### config.mk
export PLATFORM = ihp-sg13g2
export DESIGN_NAME = simplerisc_fetch_unit
export DESIGN_NICKNAME = d
export VERILOG_FILES = /design/src/rtl/simplerisc_fetch_unit.sv
export SDC_FILE = /design/constraint.sdc
export NUM_CORES = 1
export LEC_CHECK = 0
export BUFFER_PORTS_ARGS = -buffer_cell sg13g2_buf_2
export CAP_MARGIN = 20
export CELL_PAD_IN_SITES_DETAIL_PLACEMENT = 1
export CELL_PAD_IN_SITES_GLOBAL_PLACEMENT = 1
export CORE_ASPECT_RATIO = 0.9
export CORE_MARGIN = 22
export CORE_UTILIZATION = 43
export DETAILED_ROUTE_END_ITERATION = 12
export PLACE_DENSITY_LB_ADDON = 0.2
export SLEW_MARGIN = 10
export SYNTH_ARGS = -nofsm -noshare
export SYNTH_HDL_FRONTEND = slang
export SYNTH_SLANG_ARGS = --single-unit
### constraint.sdc
create_clock -name clk -period 1.19 [get_ports clk]
set_input_delay 0.119 -clock clk [delete_from_list [all_inputs] [get_ports clk]]
set_output_delay 0.119 -clock clk [all_outputs]
set_load 0.02 [all_outputs]
### src/rtl/simplerisc_fetch_unit.sv
// rtl/simplerisc_fetch_unit.sv - SimpleRisc instruction-fetch stage with request limiter, pending-PC FIFO and 2-entry instruction queue
module simplerisc_fetch_unit #(
    parameter logic [31:0] RESET_PC        = 32'h0000_0000,
    parameter logic [31:0] PC_STEP         = 32'd4,
    parameter int          MAX_OUTSTANDING = 2
) (
    input  logic        clk,
    input  logic        rst_n,
    input  logic [31:0] Branch_PC,
    input  logic        IsBranchTaken,
    input  logic        Stall,
    output logic        imem_req,
    output logic [31:0] imem_addr,
    input  logic        imem_gnt,
    input  logic        imem_rvalid,
    input  logic [31:0] imem_rdata,
    output logic        If_Valid,
    output logic [31:0] If_Instr,
    output logic [31:0] If_PC
);

    typedef enum logic [1:0] {
        S_BOOT  = 2'd0,
        S_RUN   = 2'd1,
        S_FLUSH = 2'd2
    } state_t;

    state_t      state;
    state_t      state_next;

    logic [31:0] fetch_pc;

    // Addresses granted but not yet answered, in request order
    logic [31:0] pend_pc [2];
    logic        pend_wr;
    logic        pend_rd;
    logic [1:0]  outstanding;

    // Instruction queue feeding operand fetch
    logic [31:0] q_pc    [2];
    logic [31:0] q_instr [2];
    logic        q_wr;
    logic        q_rd;
    logic [1:0]  q_count;

    // Wrong-path responses still to be dropped
    logic [1:0]  discard;

    logic        grant;
    logic        resp_run;
    logic        pop;
    logic [2:0]  in_flight;
    logic [1:0]  redirect_discard;
    logic [1:0]  discard_dec;
    logic [1:0]  discard_load;

    assign grant     = imem_req & imem_gnt;
    assign resp_run  = imem_rvalid & (state == S_RUN);
    assign pop       = If_Valid & ~Stall;
    assign in_flight = {1'b0, outstanding} + {1'b0, q_count};

    // A request granted in the redirect cycle is still in flight; a response in that cycle is already gone
    assign redirect_discard = outstanding + 2'(grant) - 2'(imem_rvalid);
    assign discard_dec      = discard - 2'(imem_rvalid && (discard != 2'd0));
    assign discard_load     = (state == S_FLUSH) ? discard_dec :
                              (state == S_RUN)   ? redirect_discard : 2'd0;

    assign imem_addr = fetch_pc;
    assign If_Valid  = (q_count != 2'd0);
    assign If_Instr  = q_instr[q_rd];
    assign If_PC     = q_pc[q_rd];

    // State register
    always_ff @(posedge clk or negedge rst_n) begin
        if (!rst_n) begin
            state <= S_BOOT;
        end else begin
            state <= state_next;
        end
    end

    // Next-state logic: boot lasts one cycle, flush lasts until every wrong-path response is dropped
    always_comb begin
        state_next = state;
        case (state)
            S_BOOT:  state_next = S_RUN;
            S_RUN: begin
                if (IsBranchTaken && (redirect_discard != 2'd0)) begin
                    state_next = S_FLUSH;
                end
            end
            S_FLUSH: begin
                if (discard_dec == 2'd0) begin
                    state_next = S_RUN;
                end
            end
            default: state_next = S_BOOT;
        endcase
    end

    // Output logic: request only while running and under the in-flight limit
    always_comb begin
        imem_req = 1'b0;
        if (state == S_RUN && in_flight < 3'(MAX_OUTSTANDING)) begin
            imem_req = 1'b1;
        end
    end

    // Fetch PC: redirect wins, otherwise advance on every accepted request
    always_ff @(posedge clk or negedge rst_n) begin
        if (!rst_n) begin
            fetch_pc <= RESET_PC;
        end else if (IsBranchTaken) begin
            fetch_pc <= Branch_PC;
        end else if (grant) begin
            fetch_pc <= fetch_pc + PC_STEP;
        end
    end

    // Pending-PC FIFO and outstanding count
    always_ff @(posedge clk or negedge rst_n) begin
        if (!rst_n) begin
            pend_pc[0]  <= 32'h0;
            pend_pc[1]  <= 32'h0;
            pend_wr     <= 1'b0;
            pend_rd     <= 1'b0;
            outstanding <= 2'd0;
        end else if (IsBranchTaken) begin
            pend_wr     <= 1'b0;
            pend_rd     <= 1'b0;
            outstanding <= 2'd0;
        end else begin
            if (grant) begin
                pend_pc[pend_wr] <= fetch_pc;
                pend_wr          <= ~pend_wr;
            end
            if (resp_run) begin
                pend_rd <= ~pend_rd;
            end
            outstanding <= outstanding + 2'(grant) - 2'(resp_run);
        end
    end

    // Instruction queue: push on in-run response, pop when operand fetch accepts
    always_ff @(posedge clk or negedge rst_n) begin
        if (!rst_n) begin
            for (int i = 0; i < 2; i++) begin
                q_pc[i]    <= 32'h0;
                q_instr[i] <= 32'h0;
            end
            q_wr    <= 1'b0;
            q_rd    <= 1'b0;
            q_count <= 2'd0;
        end else if (IsBranchTaken) begin
            q_wr    <= 1'b0;
            q_rd    <= 1'b0;
            q_count <= 2'd0;
        end else begin
            if (resp_run) begin
                q_pc[q_wr]    <= pend_pc[pend_rd];
                q_instr[q_wr] <= imem_rdata;
                q_wr          <= ~q_wr;
            end
            if (pop) begin
                q_rd <= ~q_rd;
            end
            q_count <= q_count + 2'(resp_run) - 2'(pop);
        end
    end

    // Discard counter: loaded on redirect, counts down on each dropped response while flushing
    always_ff @(posedge clk or negedge rst_n) begin
        if (!rst_n) begin
            discard <= 2'd0;
        end else if (IsBranchTaken) begin
            discard <= discard_load;
        end else if (state == S_FLUSH) begin
            discard <= discard_dec;
        end
    end

endmodule

==> results.toml, run 1 <==
[sta]
final_max_slew_viol_count = 0
slew_headroom = 0.896
rsz0062_at_grt = "true"
finalSetupViolations = 4
tns_ns = -0.0420
hold_violations = 0
fin_worst_skew_ns = 0.00941
tightest_slew_ns = 0.261
fmax_mhz = 827
setup_ws_ns = -0.0198
fin_hold_ws_ns = 0.0295
finalCritPeriodShare = 1.02
fanout_violations = 0
fin_crit_ns = 1.21

[yosys]
syn_inst = 929
ys_types = 34
syn_avg_cell_area_um2 = 21.2
syn_area_mm2 = 0.0197
synth_sequential_area_ratio = 0.588
synth-seq-cells = 236
syn-num-nets = 999
ys_warn_count = 1

[critical_path]
worstPathMaxFanout = 8
crit_type = "reg2reg"
r2r_cells = 7
cp-end-kind = "register"
cp-start-kind = "register"
critical_path_required_ns = 1.36
critical_path_arrival_ns = 1.38
r2r_slack_ns = -0.02

[finish]
final_net_count = 1411
fin_cells = 1342
drive_gt1_frac = 0.304
syn_to_final_growth_pct = 38.2
design_area_mm2 = 0.0272
fillCellCount = 2544
n_antenna_cell = 0

[global_routing]
grt_first_pass_wirelength_mm = 63.4
grt_max_degree = 9
track_usage = 0.0815
grt_pass1_vias = 8929
antenna_found_initial = 0
grt_overflow = 0

[floorplanning]
rows = 53
die_w_um = 269
core_mm2 = 0.0451
start_util = 0.436
tapCellCount = 0
dieArea_mm2 = 0.0665
io_pins = 168
die_h_um = 247

[routing]
metal2Wirelength_mm = 24.0
ant_nets = 0
post-route-drc-count = 0
wl_per_cell_um = 32.9
drt-total-wl_mm = 44.1
dr.pass1.iters = 4
wl_metal4_um = 257
first_iter_violations = 310
wl_metal3_mm = 19.9
via_count = 8019
via_per_inst = 5.98

[clocking]
clk_pin_slew_worst_paths_ns = 0.03
cts_tree = "built"
h-tree-depth = 3
clk_latency_ns = 0.29
clkSinkCount = 236
numCtsBuffers = 39
clk_path_buf_depth = 3
root_buffer = "buf_8"

[power_and_ir_drop]
p_leak_nw = 1270
vdd_drop_max_uv = 15500
cellPowerDensity_mw_per_mm2 = 1230
power.total_mw = 33.4

[hold_path]
hold_class = "in2reg"
min_path_cells = 3

[placed_design]
dp_hpwl_mm = 32.4
port-buffer-count = 167
gp_congestion = 0.556
dpl_cell_area_mm2 = 0.0227
place_inst = 1222

[run_status]
outcome = "finished, violations left"
violations = "negative setup slack"

[run]
max-cap-violations = 0
==> through the flow <==
step | setup WS [ns] | util
after global routing | -0.123 | 0.603
after detailed placement | -0.0973 | 0.503
after global placement | -0.0429 | 0.503
after floorplan | -0.00963 | -
final | -0.0198 | 0.603
after CTS | -0.0157 | 0.557
==> where the power goes <==
part / internal (mW) / switching (mW)
Clock: 4.46 / 2.34
Sequential: 15.3 / 1.22
Combinational: 5.55 / 4.58
Total: 25.3 / 8.13
==> placed cells by master, fill, tap and decap left out, types with 2 or more instances in the layout <==
| cell type | netlist | final |
|---|---|---|
| dfrbpq_1 | 236 | 222 |
| nor2_2 | 1 | 23 |
| nor3_2 | 1 | 8 |
| mux2_1 | 187 | 183 |
| nand3b_1 | 2 | 2 |
| buf_1 | 32 | 126 |
| nor2_1 | 77 | 55 |
| nand4_1 | 6 | 6 |
| buf_4 | 8 | 8 |
| nand3_1 | 10 | 10 |
| a221oi_1 | 2 | 2 |
| and4_1 | 3 | 3 |
| buf_16 | 0 | 66 |
| or2_1 | 4 | 3 |
| or4_1 | 2 | 2 |
| nor2b_1 | 37 | 37 |
| nor4_2 | 1 | 15 |
| dlygate4sd3_1 | 0 | 44 |
| buf_2 | 28 | 183 |
| a21o_1 | 2 | 2 |
| nand2_2 | 1 | 4 |
| nand2_1 | 47 | 44 |
| xor2_1 | 2 | 2 |
| and3_1 | 3 | 3 |
| dfrbpq_2 | 0 | 14 |
| nand2b_1 | 7 | 7 |
| mux2_2 | 0 | 4 |
| o21ai_1 | 44 | 44 |
| a21oi_1 | 100 | 79 |
| a21oi_2 | 0 | 21 |
| inv_1 | 13 | 13 |
| xnor2_1 | 36 | 36 |
| nor3_1 | 12 | 5 |
| buf_8 | 5 | 58 |
==> worst paths after layout <==
path / startpoint / to
max in group asynchronous: rst_n / q_pc[56]
setup / recovery: state[0] / q_instr[0]
setup reg to reg: state[0] / q_instr[0]
hold reg to reg: pend_pc[17] / pend_pc[17]
min in group asynchronous: rst_n / pend_pc[15]
hold / removal: Branch_PC[6] / imem_addr[6]
==> critical path: stages, from the launching register on <==
cell and delay [ns]:
dfrbpq_2 0.18, nor2b_2 0.15, nand2_2 0.12, nor3_2 0.14, buf_2 0.14, buf_16 0.09
buf_2 0.08, mux2_1 0.17
==> timing repair <==
action	in CTS	in global routing
setup buffers	4	33
hold endpoints to repair	30	19
gates resized for setup	36	163
pin swaps	6	18
endpoints found under the setup margin	173	223
hold buffers	29	15
==> synth_stat cells (all sizes together) <==
cell type | n | area share
a21o | 2 | 0.0013
a21oi | 100 | 0.046
a221oi | 2 | 0.0015
a22oi | 1 | 0.00055
and2 | 2 | 0.00092
and3 | 3 | 0.0019
and4 | 3 | 0.0022
buf | 73 | 0.037
dfrbpq | 236 | 0.59
inv | 13 | 0.0036
mux2 | 187 | 0.17
nand2 | 48 | 0.018
nand2b | 7 | 0.0032
nand3 | 10 | 0.0046
nand3b | 2 | 0.0013
nand4 | 6 | 0.0033
nor2 | 78 | 0.029
nor2b | 38 | 0.018
nor3 | 13 | 0.0064
nor4 | 16 | 0.0094
o21ai | 44 | 0.020
or2 | 4 | 0.0018
or3 | 1 | 0.00065
or4 | 2 | 0.0015
xnor2 | 36 | 0.027
xor2 | 2 | 0.0015
==> state kept, by name (all words and copies together), names as in the netlist, 2 cells and up <==
name         count
pend_pc         64
discard          2
outstanding      2
q_instr         64
state            2
q_pc            64
q_count          2
imem_addr       32
==> final cells by class <==
| class | instances | area [µm²] | share of cell area |
|---|---|---|---|
| flip-flops and latches | 236 | 11600 | 0.426 |
| multi-input cells | 607 | 7740 | 0.285 |
| clock buffers | 41 | 1660 | 0.0612 |
| repair buffers | 444 | 6110 | 0.225 |
| clock inverters | 1 | 10.9 | 0.000401 |
| inverters | 13 | 70.8 | 0.00260 |
==> metal layers <==
metal / track usage / vias up / share of wire
Metal5: 0 / - / 0
Metal4: 0 / 0 / 0.0058
Metal3: 0.142 / 26 / 0.45
Metal1: - / 4240 / -
Metal2: 0.188 / 3753 / 0.54
==> cells by family after synthesis <==
family | synth area share
compound gates | 0.0697
xor+xnor | 0.0280
buf+inv | 0.0402
flops | 0.588
mux | 0.172
simple gates | 0.102
Power figures use the tool's default switching activity.
==> inputs of run 2 (changes only) <==
- ABC_AREA: unset -> 1
- CORE_UTILIZATION: 43 -> 30
- clock period: 1.19 -> 1.4 ns (I/O delays scaled with it)
==> run 2 against run 1 <==
Sequential power decreased by 17%. First-iteration DRC count shrank 29%. Via count up 4.6%. Worst setup slack got worse by 0.68 ns. Critical path depth grew 8. Total power fell by 22%. Largest power group unchanged. Non-clock buffer count fell by 41. Flip-flop and latch count stayed put. The run still ends with negative setup slack unresolved. Clock power down 15%. Synthesized cell count is 18% higher.
==> results.toml, run 2 <==
[run_status]
outcome = "finished, violations left"
violations = "negative setup slack"

[critical_path]
reg2reg_to = "imem_addr[29]"
worstPathMaxFanout = 4
critical_path_required_ns = 1.56
critPathMaxStageDelay_ns = 0.19
crit_type = "reg2reg"
path_cells = "nand2_2 -> nor3_2 -> nand4_1 -> nor3_2 -> nand4_1 -> nor3_2 -> nand4_1 -> nor3_2 -> nand3_1 -> nor3_2 -> nand3_1 -> nor3_2 -> buf_1 -> nand2b_1 -> o21ai_1"
cp-end-kind = "register"
worst_path_most_repeated_cell = "nor3_2"
cp-startpoint = "imem_addr[3]"
r2r_slack_ns = -0.70
crit_family = "simple AND/OR/NAND/NOR gates"
path_buf_inv = 1
worst_path_max_delay_cell = "dfrbpq_2"
r2r_cells = 15
r2r-start = "imem_addr[3]"
cp-start-kind = "register"
critical_path_arrival_ns = 2.27

[sta]
fanout_violations = 0
rsz0062_at_grt = "true"
finalSetupViolations = 16
fmax_mhz = 475
fin_hold_ws_ns = 0.0399
finalCritPeriodShare = 1.50
tightest_slew_ns = 0.253
hold_violations = 0
fin_crit_ns = 2.10
setup_ws_ns = -0.705
fin_worst_skew_ns = 0.00708
tns_ns = -6.42
slew_headroom = 0.899
final_max_slew_viol_count = 0

[finish]
n_antenna_cell = 0
final_net_count = 1541
final_cell_mix = "229 x dfrbpq_1, 202 x buf_2, 165 x nand2_1"
largestRegisters = "pend_pc: 64 flops, q_instr: 64 flops, q_pc: 64 flops"
fin_cells = 1472
final_common_cell = "dfrbpq_1"
syn_to_final_growth_pct = 27.1
drive_gt1_frac = 0.215

[power_and_ir_drop]
cellPowerDensity_mw_per_mm2 = 1050
power.share.clock = 0.223
p_int_mw = 19.6
switching_share = 0.246
p_leak_nw = 2490
power.total_mw = 26.0
p_comb_frac = 0.249
p_seq_frac = 0.528
p_switching_mw = 6.39
vdd_drop_max_uv = 11400

[routing]
via_per_inst = 5.70
drt-total-wl_mm = 42.8
post-route-drc-count = 0
wl_per_cell_um = 29.1
via_count = 8388
first_iter_violations = 221
ant_nets = 0
dr.pass1.iters = 4

[yosys]
synth_compound_area_frac = 0.128
synth_comb_area_leader = "compound AO/OA/AOI/OAI gates"
ys_warn_count = 1
syn-num-nets = 1162
synth_sequential_area_ratio = 0.595
yosys.area_share.simple = 0.117
yosysTopAreaCellShare = 0.595
synth_flop_cell = "dfrbpq_1"
synth-seq-cells = 236
synth_area_leaders = "dfrbpq_1 60%, mux2_1 9.0%, o21ai_1 7.7%"
synth_top_cell_by_area = "dfrbpq_1"
synth.most_common_cell = "dfrbpq_1"
ys_top_cells_by_count = "236 x dfrbpq_1, 166 x nand2_1, 164 x o21ai_1, 117 x inv_1, 96 x mux2_1"
syn_avg_cell_area_um2 = 17.8
synth-xor-area-share = 0.0112
muxShareOfSynthArea = 0.0897
ys_types = 25
syn_inst = 1092
syn_area_mm2 = 0.0194

[floorplanning]
rows = 63
tapCellCount = 0
io_pins = 168
core_mm2 = 0.0638
start_util = 0.304
die_h_um = 285
die_w_um = 312
dieArea_mm2 = 0.0891

[clocking]
clk_pin_slew_worst_paths_ns = 0.03
clkSinkCount = 236
clk_path_buf_depth = 3
cts_tree = "built"
h-tree-depth = 3
clk_latency_ns = 0.29
numCtsBuffers = 39
root_buffer = "buf_8"

[global_routing]
grt_pass1_vias = 9652
track_usage = 0.0632
grt_max_degree = 9
antenna_found_initial = 0
grt_first_pass_wirelength_mm = 66.0
grt_overflow = 0

[placed_design]
gp_congestion = 0.526
place_inst = 1399
dp_hpwl_mm = 34.1
port-buffer-count = 167

[hold_path]
min_path_cells = 3
hp-start = "imem_rdata[30]"
hold_class = "in2reg"
holdPathEnd = "q_instr[62]"

[run]
max-cap-violations = 0
-- run 2: worst min-delay path, stage by stage --
cell	delay (ns)
buf_2	0.06
inv_1	0.04
a21oi_1	0.05
-- run 2: timing repair --
action	4_1_cts	5_1_grt
endpoints found under the setup margin	74	149
pin swaps	3	8
setup buffers	7	11
gates resized for setup	5	14
hold buffers	10	6
cloned	0	0
endpoints found under the hold margin	14	8
-- run 2: stage by stage --
stage	setup WS [ns]	util	cell area, µm²
floorplan	-1.03	-	19400
global placement	-0.630	0.354	22600
detailed placement	-0.684	0.354	22600
CTS	-0.690	0.383	24500
global route	-0.962	0.387	24700
finish	-0.705	0.387	24700
-- run 2: worst max-delay path by stage --
| stage | to | slack (ns) | cells past startpoint |
|---|---|---|---|
| 6_report | imem_addr[29] | -0.70 | 15 |
| 5_1_grt | imem_addr[30] | -0.96 | 15 |
| 4_1_cts | imem_addr[31] | -0.69 | 16 |
| 3_5_place_dp | imem_addr[31] | -0.68 | 16 |
| 3_3_place_gp | imem_addr[29] | -0.63 | 15 |
| 2_1_floorplan | imem_addr[31] | -1.03 | 17 |
-- run 2: power by group through the flow --
stage          clock (mW)  sequential, mW  combinational [mW]
2_1_floorplan           0            13.7                3.73
5_1_grt              6.15            14.0                7.30
4_1_cts              5.90            13.8                6.62
3_5_place_dp            0            13.8                6.54
6_report             5.79            13.7                6.47
3_3_place_gp            0            13.8                6.44
-- run 2: cell type report --
| cell class | count | area, µm² |
|---|---|---|
| clock buffer | 41 | 1660 |
| sequential | 236 | 11600 |
| multi-input combinational | 673 | 6750 |
| inverter | 118 | 651 |
| fill | 4387 | 39100 |
| timing repair buffer | 403 | 4020 |
| clock inverter | 1 | 10.9 |
-- run 2: logic make-up (layout without fill, tap and decap cells) --
group | count (synthesis) | count (layout)
AO/OA/AOI/OAI | 268 | 268
XOR/XNOR | 15 | 15
buffers and inverters | 183 | 563
flip-flops | 236 | 236
multiplexers | 96 | 96
AND/OR/NAND/NOR | 294 | 294
-- run 2: per-layer routing --
layer | GRT usage | vias up | wire length [µm]
Metal3 | 0.114 | 18 | 21000
Metal5 | 0 | - | 0
Metal1 | - | 4576 | -
Metal2 | 0.142 | 3794 | 21700
Metal4 | 0 | 0 | 103
==> inputs of run 3 (changes only) <==
- CORE_ASPECT_RATIO: 0.9 -> 1.1
- clock period: 1.4 -> 2.6 ns (I/O delays scaled with it)
==> run 3 against run 2 <==
The flow still finishes with violations (negative setup slack). Sequential power fell by 46%. Flip-flop and latch count stayed put. Clock skew fell by 0.00054 ns. First-iteration DRC count fell by 13%. Core utilization fell by 2.0 points. Critical path type is now reg2out. Wire length down 0.88%. Combinational power is 50% lower. Largest cell class unchanged. Highest routed layer unchanged. Worst hold slack improved by 0.090 ns.
==> results.toml, run 3 (synthesis gave the netlist of run 2 again) <==
[run_status]
outcome = "finished, violations left"
violations = "negative setup slack"

[power_and_ir_drop]
p_int_mw = 10.4
p_switching_mw = 3.42
p_leak_nw = 2560
p_seq_frac = 0.537
power.share.clock = 0.227
p_comb_frac = 0.236
vdd_drop_max_uv = 5420
switching_share = 0.248
cellPowerDensity_mw_per_mm2 = 586

[run]
max-cap-violations = 0

[sta]
hold_violations = 0
fanout_violations = 0
setup_ws_ns = -0.0844
fmax_mhz = 373
slew_headroom = 0.803
finalCritPeriodShare = 1.03
rsz0062_at_grt = "true"
finalSetupViolations = 1
fin_crit_ns = 2.68
tightest_slew_ns = 0.493
final_max_slew_viol_count = 0
fin_worst_skew_ns = 0.00653

[floorplanning]
rows = 70
core_mm2 = 0.0641
tapCellCount = 0
die_h_um = 311
die_w_um = 287
dieArea_mm2 = 0.0891
start_util = 0.303
io_pins = 168

[clocking]
numCtsBuffers = 39
cts_tree = "built"
clkSinkCount = 236
clk_pin_slew_worst_paths_ns = 0.03
clk_latency_ns = 0.30
root_buffer = "buf_8"
clk_path_buf_depth = 3
h-tree-depth = 3

[global_routing]
grt_first_pass_wirelength_mm = 64.1
grt_pass1_vias = 9443
track_usage = 0.0619
grt_overflow = 0
grt_max_degree = 9
antenna_found_initial = 0

[critical_path]
crit_type = "reg2out"
critical_path_required_ns = 2.34
critPathMaxStageDelay_ns = 0.19
cp-start-kind = "register"
critical_path_arrival_ns = 2.42
worst_path_max_delay_cell = "dfrbpq_1"
worstPathMaxFanout = 3
cp-end-kind = "primary output"
worst_path_most_repeated_cell = "buf_1"

[routing]
dr.pass1.iters = 4
first_iter_violations = 192
ant_nets = 0
drt-total-wl_mm = 42.4
via_per_inst = 5.84
via_count = 8317
wl_per_cell_um = 29.8
post-route-drc-count = 0

[placed_design]
gp_congestion = 0.523
dpl_cell_area_mm2 = 0.0216
dp_hpwl_mm = 32.8
port-buffer-count = 167

[finish]
largestRegisters = "pend_pc: 64 flops, q_instr: 64 flops, q_pc: 64 flops"
seqCellArea_mm2 = 0.0116
multi_input_area_mm2 = 0.00672
syn_to_final_growth_pct = 21.2
final_common_cell = "dfrbpq_1"
final_net_count = 1493
final_cell_mix = "235 x dfrbpq_1, 179 x buf_2, 174 x buf_1"
drive_gt1_frac = 0.166
fillCellCount = 4437
post-route-util = 0.367
n_antenna_cell = 0
design_area_mm2 = 0.0235

[hold_path]
hold_class = "in2reg"
## run 3: final cells by class
cell class | count | share of cell area
Clock inverter | 1 | 0.000462
Clock buffer | 41 | 0.0707
Timing Repair Buffer | 355 | 0.125
Sequential cell | 236 | 0.491
Multi-Input combinational cell | 673 | 0.285
Inverter | 118 | 0.0276
## run 3: final timing paths
| path | startpoint | endpoint | slack [ns] | depth (start not counted) |
|---|---|---|---|---|
| max in group asynchronous | rst_n | q_instr[10] | 1.57 | 4 |
| setup / recovery | imem_addr[3] | imem_addr[3] | -0.08 | 27 |
| hold / removal | Branch_PC[0] | imem_addr[0] | 0.13 | 3 |
| hold reg to reg | state[0] | state[0] | 0.28 | 1 |
| min in group asynchronous | rst_n | pend_pc[52] | 0.25 | 1 |
| setup reg to reg | imem_addr[3] | imem_addr[27] | 0.10 | 15 |
## run 3: routing by layer
layer	wire length, µm	up-vias	share of wire	global-route usage
Metal5	0	-	0	0
Metal1	-	4469	-	-
Metal2	20700	3821	0.49	0.136
Metal3	21600	27	0.51	0.113
Metal4	120	0	0.0028	0
## run 3: worst max-delay path, delay by kind of cell (launching register included)
kind	cells	cell delay, ns
buffers and inverters	27	1.92
flip-flops	1	0.19
## run 3: power by group through the flow
| stage | Clock (mW) | Sequential [mW] | Combinational, mW |
|---|---|---|---|
| 2_1_floorplan | 0 | 7.37 | 2.01 |
| 3_3_place_gp | 0 | 7.44 | 3.22 |
| 3_5_place_dp | 0 | 7.46 | 3.26 |
| 4_1_cts | 3.20 | 7.43 | 3.28 |
| 5_1_grt | 3.33 | 7.54 | 3.68 |
| 6_report | 3.13 | 7.41 | 3.25 |
## run 3: through the flow
| step | power (mW) | std cells | worst slack [ns] | hold slack [ns] | setup TNS [ns] |
|---|---|---|---|---|---|
| global placement | 10.7 | 1345 | 0.146 | 0.272 | 0 |
| floorplan | 9.38 | 1092 | 0.120 | 0.258 | 0 |
| finish | 13.8 | 1424 | -0.0844 | 0.130 | -0.0844 |
| detailed placement | 10.7 | 1345 | 0.0459 | 0.274 | 0 |
| CTS | 13.9 | 1387 | 0.0408 | 0.0952 | 0 |
| global route | 14.6 | 1424 | -0.249 | 0.0904 | -1.07 |
## run 3: timing repair
| item | 4_1_cts | 5_1_grt |
|---|---|---|
| gates resized for setup | 0 | 10 |
| endpoints found under the setup margin | 0 | 6 |
| setup buffers | 0 | 37 |
| hold buffers | 0 | 0 |
